[src/rtl/rf_read_arbiter.sv]
// rtl/rf_read_arbiter.sv - round-robin arbiter for the shared RF read port (accelerator bursts vs host single reads)
// Optional host port enabled by defining RF_READ_ARB_HOST_EN; without it the FSM is IDLE/BURST only.
module rf_read_arbiter #(
    parameter int ADDR_W    = 6,
    parameter int DATA_W    = 9,
    parameter int BURST_LEN = 16
) (
    input  logic              in_clk,
    input  logic              in_rst,
    input  logic              in_acc_req,
    input  logic [ADDR_W-1:0] in_acc_addr,
    output logic              out_acc_gnt,
    output logic              out_acc_valid,
    output logic [DATA_W-1:0] out_acc_data,
    output logic              out_acc_last,
    input  logic              in_host_req,
    input  logic [ADDR_W-1:0] in_host_addr,
    output logic              out_host_ack,
    output logic [DATA_W-1:0] out_host_data,
    output logic [ADDR_W-1:0] out_rf_addr,
    input  logic [DATA_W-1:0] in_rf_read,
    output logic              out_busy
);

    localparam int                BEAT_W    = $clog2(BURST_LEN);
    localparam logic [BEAT_W-1:0] LAST_BEAT = BEAT_W'(BURST_LEN - 1);

`ifdef RF_READ_ARB_HOST_EN
    typedef enum logic [1:0] {
        ST_IDLE  = 2'd0,
        ST_BURST = 2'd1,
        ST_HOST  = 2'd2
    } state_t;
`else
    typedef enum logic {
        ST_IDLE  = 1'b0,
        ST_BURST = 1'b1
    } state_t;
`endif

    state_t            state;
    state_t            state_nxt;
    logic [BEAT_W-1:0] beat;
    logic [BEAT_W-1:0] beat_nxt;
    logic [ADDR_W-1:0] rf_addr_nxt;
    logic              gnt_nxt;
    logic              valid_nxt;
    logic              last_nxt;
    logic [DATA_W-1:0] acc_data_nxt;
    logic              acc_q;

    assign acc_q    = in_acc_req;
    assign out_busy = (state != ST_IDLE);

`ifdef RF_READ_ARB_HOST_EN
    // prio: 0 = accelerator wins a tie, 1 = host wins a tie
    logic              prio;
    logic              prio_nxt;
    logic              host_q;
    logic              ack_nxt;
    logic [DATA_W-1:0] host_data_nxt;

    // A host request still high during its own ack cycle is the one just served
    assign host_q = in_host_req & ~out_host_ack;
`else
    logic host_unused;

    assign host_unused   = ^{in_host_req, in_host_addr};
    assign out_host_ack  = 1'b0;
    assign out_host_data = '0;
`endif

    // Next-state and next-output decode; strobes default low, data and address hold
    always_comb begin
        state_nxt    = state;
        beat_nxt     = beat;
        rf_addr_nxt  = out_rf_addr;
        gnt_nxt      = 1'b0;
        valid_nxt    = 1'b0;
        last_nxt     = 1'b0;
        acc_data_nxt = out_acc_data;
`ifdef RF_READ_ARB_HOST_EN
        prio_nxt      = prio;
        ack_nxt       = 1'b0;
        host_data_nxt = out_host_data;
`endif
        case (state)
            ST_IDLE: begin
`ifdef RF_READ_ARB_HOST_EN
                if (acc_q && (!host_q || !prio)) begin
                    state_nxt   = ST_BURST;
                    rf_addr_nxt = in_acc_addr;
                    beat_nxt    = '0;
                    gnt_nxt     = 1'b1;
                    prio_nxt    = 1'b1;
                end else if (host_q) begin
                    state_nxt   = ST_HOST;
                    rf_addr_nxt = in_host_addr;
                    prio_nxt    = 1'b0;
                end
`else
                if (acc_q) begin
                    state_nxt   = ST_BURST;
                    rf_addr_nxt = in_acc_addr;
                    beat_nxt    = '0;
                    gnt_nxt     = 1'b1;
                end
`endif
            end
            ST_BURST: begin
                // RF data is combinational from the registered address, so each
                // BURST cycle captures one word and steps the address
                acc_data_nxt = in_rf_read;
                valid_nxt    = 1'b1;
                rf_addr_nxt  = out_rf_addr + ADDR_W'(1);
                beat_nxt     = beat + BEAT_W'(1);
                if (beat == LAST_BEAT) begin
                    last_nxt  = 1'b1;
                    beat_nxt  = '0;
                    state_nxt = ST_IDLE;
                end
            end
`ifdef RF_READ_ARB_HOST_EN
            ST_HOST: begin
                host_data_nxt = in_rf_read;
                ack_nxt       = 1'b1;
                state_nxt     = ST_IDLE;
            end
`endif
            default: begin
                state_nxt = ST_IDLE;
            end
        endcase
    end

    // State register
    always_ff @(posedge in_clk) begin
        if (in_rst) begin
            state <= ST_IDLE;
        end else begin
            state <= state_nxt;
        end
    end

    // Registered datapath and strobes; reset clears everything so an aborted burst never shows last
    always_ff @(posedge in_clk) begin
        if (in_rst) begin
            beat          <= '0;
            out_rf_addr   <= '0;
            out_acc_gnt   <= 1'b0;
            out_acc_valid <= 1'b0;
            out_acc_last  <= 1'b0;
            out_acc_data  <= '0;
`ifdef RF_READ_ARB_HOST_EN
            prio          <= 1'b0;
            out_host_ack  <= 1'b0;
            out_host_data <= '0;
`endif
        end else begin
            beat          <= beat_nxt;
            out_rf_addr   <= rf_addr_nxt;
            out_acc_gnt   <= gnt_nxt;
            out_acc_valid <= valid_nxt;
            out_acc_last  <= last_nxt;
            out_acc_data  <= acc_data_nxt;
`ifdef RF_READ_ARB_HOST_EN
            prio          <= prio_nxt;
            out_host_ack  <= ack_nxt;
            out_host_data <= host_data_nxt;
`endif
        end
    end

endmodule
[config.mk]
export PLATFORM = ihp-sg13g2
export DESIGN_NAME = rf_read_arbiter
export DESIGN_NICKNAME = d
export VERILOG_FILES = /design/src/rtl/rf_read_arbiter.sv
export SDC_FILE = /design/constraint.sdc
export NUM_CORES = 1
export LEC_CHECK = 0
export ABC_AREA = 1
export BUFFER_PORTS_ARGS = -buffer_cell sg13g2_buf_4
export CAP_MARGIN = 20
export CORE_MARGIN = 25
export CORE_UTILIZATION = 48
export DETAILED_ROUTE_END_ITERATION = 6
export GPL_TIMING_DRIVEN = 0
export PLACE_DENSITY = 0.83
export RECOVER_POWER = 25
export SYNTH_ARGS = -nofsm -noshare
export SYNTH_HDL_FRONTEND = slang
export SYNTH_SLANG_ARGS = --single-unit
export TNS_END_PERCENT = 5
[constraint.sdc]
create_clock -name in_clk -period 1 [get_ports in_clk]
set_clock_uncertainty 0.05 [all_clocks]
set_input_delay 0.2 -clock in_clk [delete_from_list [all_inputs] [get_ports in_clk]]
set_output_delay 0.2 -clock in_clk [all_outputs]
set_load 0.01 [all_outputs]
### Word-level counts from Yosys, hierarchy flattened

Cells that the tools add are included.
Widths: inputs -> output; s select.

| storage, ports and cells | value |
|---|---|
| flip-flop bits (word level) | 23 |
| bits of input ports | 25 |
| word-level logic and storage cells | 24 |

| operators by class | value |
|---|---|
| add/subtract/negate cells | 2 |
| equality and inequality tests | 2 |
| multiplexer cells | 10 |
| bitwise logic cells | 1 |
| reduce and logical (&&, ||, !) cells | 2 |

Operator list:

| operator | number |
|---|---|
| $pmux 6 s2 | 1 |
| $mux 4 | 2 |
| $pmux 4 s2 | 1 |
| $add 6x1->6 const B | 1 |
| $mux 6 | 1 |
| $add 4x1->4 const B | 1 |
| $eq 4x4->1 const B | 1 |
| $mux 1 | 4 |
| $reduce_or 2->1 | 2 |
| $ne 2x2->1 const B | 1 |
| $pmux 1 s2 | 1 |
| $not 1->1 | 1 |

### Depth between registers and ports, before layout

Gate-level depths: netlist of the first run.

| logic depth | value |
|---|---|
| depth in word-level cells | 3 |
| depth in mapped cells | 7 |
| mapped depth without buffers | 7 |

### Least setup slack after synthesis of the first run

Ideal clock, no wire load.

| timing | value |
|---|---|
| path kind | reg-to-reg |
| start | reg state (netlist: out_busy) |
| end | reg state (netlist: out_busy) |
| data arrival time | 0.672 ns |
| slack | 0.161 ns |
| cell stages (with the launch flop) | 5 |
| path buffers | 1 |
| period minus slack after synthesis | 0.839 ns |
| path through | dfrbpq_1 inv_8 nor2_2 buf_8 a21o_1 |

| on the way | value |
|---|---|
| word-level cells in the longest chain between the ends | 2 |

Ends and longest elaborated chain:

| element | RTL line | RTL |
|---|---|---|
| start, declared | 41 | `state_t state;` |
| start signal, assigned | 141 | `state <= state_nxt;` |
| $not 1->1 (no source line) | -- |  |
| $pmux 1 s2 (*) | 87 | `case (state)` |

Mark *: on every way between the ends. The rest lies on a longest branch, timed or not.
A chain may end at the register's enable or synchronous reset.

==> results.yml, run 1 <==
outcome:
  run_status: "finished clean"
final_layout:
  nFillCells: 184
  syn2layout_area_growth_pct: 39.1
  antenna_cells: 0
  design_area_sq_um: 2880
  nets: 229
  post_route_cells_drive_above_1_share: 0.281
synthesis:
  synth_sequential_area_ratio: 0.544
  syn-mean-instance-area_sq_um: 16.4
  ys_ff_latch: 23
  synth_cells: 126
  netlist_top_cells_area: "dfrbpq_1 54%, o21ai_1 6.6%, nand2_2 5.3%"
  synth.cell_area_sq_um: 2070
  synth.yosys.warnings: 1
  synth.distinct_cells: 23
  synth_largest_type_area_fraction: 0.544
  synth_top_area_cell: "dfrbpq_1"
die:
  nWellTaps: 0
  floorplan.core_area_sq_um: 3920
  fp.dieH_um: 116
  pin_count: 54
  die_width_um: 116
  initial_utilization: 0.528
  fp-row-count: 16
  floorplan.die_area_sq_um: 13400
worst_setup_path:
  critical-path-top-cell-by-count: "o21ai_1"
  crit_family: "buffers and inverters"
  critical_path_peak_fanout: 8
  max_stage_delay_ps: 150
  crit_path_capture_type: "flip-flop"
  crit_start: "in_rst"
  worst-endpoint-arrival_ps: 960
  cp.depth: 9
  timing.critical_path.buf_inv: 5
  crit_required_ps: 1020
  crit_type: "input port to flip-flop"
  setup.worst_path.start_class: "input port"
  cp_cell_sequence: "buf_4 -> buf_16 -> buf_1 -> nor2_2 -> buf_2 -> inv_2 -> nor2_1 -> o21ai_1 -> o21ai_1"
  crit-reg2reg-launch: "out_busy"
  slowest_stage: "buf_1"
  ff2ff_path_depth: 7
drt:
  total_wirelength_of_the_detailed_routed_design_um: 4250
  metal3RoutedLength_um: 1950
  route.detailed.drc: 0
  vias_per_cell: 4.66
  detail_route.first_pass.iterations: 4
  detailroute.via_count: 945
  detail-route-antenna-nets: 0
  metal4RoutedLength_um: 22
  drt_iter0_markers: 48
  metal2_length_um: 2280
  routedWlPerCell_um: 20.9
pwr:
  peakVddDrop_mv: 4.07
  static-leakage-power_nw: 83.0
  powerDensity_nw_per_um2: 659
timing:
  achievable-frequency_mhz: 1070
  tightestPinTransition_ps: 202
  setup_viol: 0
  layout_worst_path_cycle_share: 0.931
  rsz0062_at_grt: "no"
  report.final.hold_viol_count: 0
  worst_hold_slack_ps: 108
  fin_crit_ps: 931
  worst_slew_margin_rel: 0.919
  drv_fanout: 0
  slew_violations: 0
global_route:
  grt_pass1_wl_um: 6640
  grt_max_degree: 9
  grt.overflow.total: 0
  first_global_vias: 1024
  groute.usage.overall: 0.0453
  antenna_found_initial: 0
worst_hold_path:
  cell_count_of_the_worst_hold_path: 3
  holdCritPathClass: "input port to flip-flop"
  min_from: "in_rf_read[7]"
place:
  gpl.final_weighted_congestion: 0.517
  port-buffer-count: 36
  detailed_place_hpwl_um: 3650
  dpl_cell_area_sq_um: 2840
run:
  timing.max_cap.violations: 0
cts:
  worstSkewPairLatency_ps: 200
  cts_hold_buffers: 0
  worst_setup_hold_path_clk_slew_ps: 70
  cts-buffers-inserted: 5
  ctsRootBufferMaster: "buf_2"
  max-clock-path-buffers: 2
  htreeDepth: 2
  cts.sink_count: 23
  clock_tree_from_tritoncts: "done"
[report_power, final]
group / switching (W) / internal [W]
Clock: 0.000183 / 0.000103
Sequential: 0.0000348 / 0.00131
Combinational: 0.000125 / 0.000138
[per-layer routing]
layer	share of wire	vias to the layer above	track usage
Metal1	-	532	-
Metal2	0.54	403	0.109
Metal3	0.46	10	0.0756
Metal4	0.0052	0	0
Metal5	0	-	0
[path summary, 6_finish.rpt]
path                            slack, ps         endpoint
worst max-delay path                   70   out_rf_addr[1]
worst max register to register         80   out_rf_addr[1]
worst min register to register        260  out_acc_data[7]
worst min-delay path                  110  out_acc_data[7]
[layout make-up]
cell class	count	area, sq um	share of cell area
plain buffers	13	156	0.0542
clock buffers	5	45.4	0.0158
clock inverters	1	5.44	0.00189
inverters	19	118	0.0410
multi-input cells	69	651	0.226
flip-flops and latches	23	1130	0.392
tie cells	33	240	0.0832
repair buffers	40	535	0.186
[repair_timing]
item	in CTS	in global routing
endpoints found under the hold margin	0	0
resized for setup	3	0
endpoints found under the setup margin	10	0
setup buffers	1	0
[Yosys cell counts (all sizes together)]
cell and n:
inv 19, a22oi 7, nor3 3, tielo 1, nor2 12, a21o 2
nor2b 1, nand3 4, tiehi 1, nand2 18, dfrbpq 23, buf 13
o21ai 15, nand2b 1, xnor2 2, a21oi 4
[registers in the layout, summed over array words and instances, names as in the netlist]
signal / flops
out_acc_last: 1
out_acc_data: 9
out_acc_gnt: 1
out_acc_valid: 1
beat: 4
out_rf_addr: 6
out_busy: 1
[cells by family (layout without fill, tap and decap cells)]
| logic type | count (synthesis) | count (layout) | synth area share |
|---|---|---|---|
| buffers and inverters | 32 | 78 | 0.132 |
| and+or+nand+nor | 39 | 39 | 0.170 |
| other | 2 | 33 | 0.00701 |
| xor gates and xnor gates | 2 | 2 | 0.0140 |
| DFF | 23 | 23 | 0.544 |
| AOI/OAI and AO/OA | 28 | 28 | 0.132 |
[worst min-delay path, stage by stage]
cell,delay (ps)
buf_4,60
nand2_2,30
o21ai_1,40
[placed cells by master, fill, tap and decap left out, drive strengths merged, types with 7 or more instances in the layout]
cell type  instances
nor2              12
tiehi             23
inv               20
nand2             18
o21ai             15
a22oi              7
buf               55
dfrbpq            23
tielo             10
[through the flow]
step	total power, W	setup WS, ps	TNS (ps)	utilization	std cells
2_1_floorplan	0.00150	161	0	-	157
3_3_place_gp	0.00163	88.0	0	0.719	193
3_5_place_dp	0.00164	-330	-3000	0.725	196
4_1_cts	0.00192	72.2	0	0.741	203
5_1_grt	0.00198	5.11	0	0.735	203
6_report	0.00190	69.1	0	0.735	203
Power figures use the tool's default switching activity.
==> inputs of run 2 (changes only) <==
--- a/config.mk
+++ b/config.mk
@@ -5,14 +5,13 @@
 export SDC_FILE = /design/constraint.sdc
 export NUM_CORES = 1
 export LEC_CHECK = 0
-export ABC_AREA = 1
 export BUFFER_PORTS_ARGS = -buffer_cell sg13g2_buf_4
 export CAP_MARGIN = 20
 export CORE_MARGIN = 25
-export CORE_UTILIZATION = 48
+export CORE_UTILIZATION = 49
 export DETAILED_ROUTE_END_ITERATION = 6
 export GPL_TIMING_DRIVEN = 0
-export PLACE_DENSITY = 0.83
+export PLACE_DENSITY = 0.84
 export RECOVER_POWER = 25
 export SYNTH_ARGS = -nofsm -noshare
 export SYNTH_HDL_FRONTEND = slang
==> results.yml, run 2 <==
synthesis:
  ys_ff_latch: 23
  synth_largest_type_area_fraction: 0.517
  synth_cells: 133
  synth.cell_area_sq_um: 2180
  synth_common_cells: "26 x nand2_1, 23 x dfrbpq_1, 15 x a21oi_1"
  synth_sequential_area_ratio: 0.517
  ys_dominant_reg_cell: "dfrbpq_1"
  synth.distinct_cells: 26
  synth_top_area_cell: "dfrbpq_1"
  synth.yosys.warnings: 1
  syn-mean-instance-area_sq_um: 16.4
  netlist_top_cells_area: "dfrbpq_1 52%, nand2_1 8.7%, a21oi_1 6.2%"
  post-synth-top-count-cell: "nand2_1"
drt:
  detail-route-antenna-nets: 0
  drt_iter0_markers: 86
  route.detailed.drc: 0
  vias_per_cell: 4.87
  routedWlPerCell_um: 22.7
  total_wirelength_of_the_detailed_routed_design_um: 4850
  detail_route.first_pass.iterations: 4
  metal3RoutedLength_um: 1840
  detailroute.via_count: 1043
  metal4RoutedLength_um: 58
  metal2_length_um: 2950
final_layout:
  syn2layout_area_growth_pct: 41.0
  reg.largest.list: "out_acc_data x9, out_rf_addr x6, beat x4"
  post_route_cells_drive_above_1_share: 0.220
  design_area_sq_um: 3080
  max_flop_register: "out_acc_data"
  largest_register_ffs: 9
  antenna_cells: 0
  final_cell_count_no_fill: 214
  final_cell_mix: "30 x buf_4, 26 x nand2_1, 23 x tiehi, 22 x dfrbpq_1, 17 x buf_1"
  nets: 240
  mostFrequentLayoutCell: "buf_4"
timing:
  finalSetupTns_ps: 0
  tightestPinTransition_ps: 157
  rsz0062_at_grt: "yes"
  worst_slew_margin_rel: 0.937
  slew_violations: 0
  setup_viol: 0
  drv_fanout: 0
  worst_hold_slack_ps: 120
  layout_worst_path_cycle_share: 0.960
  achievable-frequency_mhz: 1040
  report.final.hold_viol_count: 0
  fin_crit_ps: 960
worst_setup_path:
  rrSetupSlack_ps: 40
  setup.worst_path.start_class: "flip-flop"
  ff2ff_path_depth: 7
  max_stage_delay_ps: 210
  critical-path-top-cell-by-count: "buf_8"
  critical_path_peak_fanout: 8
  cp_cell_sequence: "buf_8 -> buf_8 -> inv_2 -> buf_8 -> buf_8 -> buf_8 -> a221oi_1"
  r2r_end: "beat[3]"
  crit-reg2reg-launch: "out_busy"
  crit_path_capture_type: "flip-flop"
  crit_start: "out_busy"
  worst-endpoint-arrival_ps: 960
  crit_required_ps: 1000
  slowest_stage: "dfrbpq_2"
  crit_type: "flip-flop to flip-flop"
cts:
  max-clock-path-buffers: 2
  htreeDepth: 2
  worstSkewPairLatency_ps: 200
  worst_setup_hold_path_clk_slew_ps: 60
  cts.sink_count: 23
  cts-buffers-inserted: 5
  ctsRootBufferMaster: "buf_2"
  clock_tree_from_tritoncts: "done"
  cts_hold_buffers: 0
place:
  dpl.cell_count: 206
  detailed_place_hpwl_um: 3950
  port-buffer-count: 35
  dpl_cell_area_sq_um: 2960
  gpl.final_weighted_congestion: 0.504
pwr:
  static-leakage-power_nw: 92.3
  powerDensity_nw_per_um2: 653
  peakVddDrop_mv: 8.32
global_route:
  first_global_vias: 1075
  grt_pass1_wl_um: 7570
  grt_max_degree: 9
  antenna_found_initial: 0
  groute.usage.overall: 0.0508
  grt.overflow.total: 0
run:
  timing.max_cap.violations: 0
die:
  floorplan.core_area_sq_um: 4260
  pin_count: 54
  die_width_um: 117
  nWellTaps: 0
  fp-row-count: 17
  floorplan.die_area_sq_um: 13600
  fp.dieH_um: 117
  initial_utilization: 0.512
worst_hold_path:
  min_from: "in_rf_read[2]"
  cell_count_of_the_worst_hold_path: 3
  worstHoldEndpoint: "out_acc_data[2]"
  holdCritPathClass: "input port to flip-flop"
outcome:
  run_status: "finished clean"
-- run 2: metrics by stage --
| step | util | total power [W] | setup WS, ps |
|---|---|---|---|
| final | 0.723 | 0.00201 | 39.7 |
| after global routing | 0.723 | 0.00209 | -0.896 |
| after CTS | 0.720 | 0.00201 | 11.3 |
| after detailed placement | 0.697 | 0.00171 | -277 |
| after global placement | 0.685 | 0.00169 | 125 |
| after floorplan | - | 0.00155 | 171 |
-- run 2: cells by family (layout without fill, tap and decap cells) --
family	count (synthesis)	in the layout	synth area share
AND/OR/NAND/NOR	58	58	0.226
flip-flops	23	23	0.517
AO/OA/AOI/OAI	21	21	0.0931
buffers and inverters	21	71	0.0948
multiplexers	5	5	0.0424
XOR/XNOR	3	3	0.0200
other	2	33	0.00666
-- run 2: what timing repair did --
action	CTS	global route
pin swaps	1	2
resized for setup	9	4
setup endpoints to repair	20	10
setup buffers	1	1
-- run 2: worst max-delay path, delay by kind of cell (launching register included) --
kind / cells / cell delay, ps
AOI/OAI and AO/OA: 1 / 140
buffers and inverters: 6 / 410
DFF: 1 / 210
-- run 2: power breakdown --
part           internal, W  switching, W
Sequential         0.00132     0.0000396
Clock             0.000103      0.000190
Combinational     0.000198      0.000157
Total              0.00162      0.000387
-- run 2: layout make-up --
type                       instances  area (sq um)
sequential                        23          1130
multi-input combinational         87           833
clock inverter                     1          5.44
timing repair buffer              44           617
fill                             212          1180
clock buffer                       5          45.4
buffer                            17           183
inverter                           4          23.6
tie                               33           240
-- run 2: worst max-delay path by stage --
stage | endpoint | cells after the start
after detailed placement | beat[3] | 7
after CTS | beat[3] | 7
after global routing | beat[3] | 7
after floorplan | out_rf_addr[5] | 3
after global placement | out_rf_addr[0] | 4
final | beat[3] | 7
-- run 2: metal layers --
layer,vias to the layer above,part of all wire,global-route usage
Metal1,588,-,-
Metal2,447,0.61,0.144
Metal3,8,0.38,0.0689
Metal4,0,0.012,0
Metal5,-,0,0
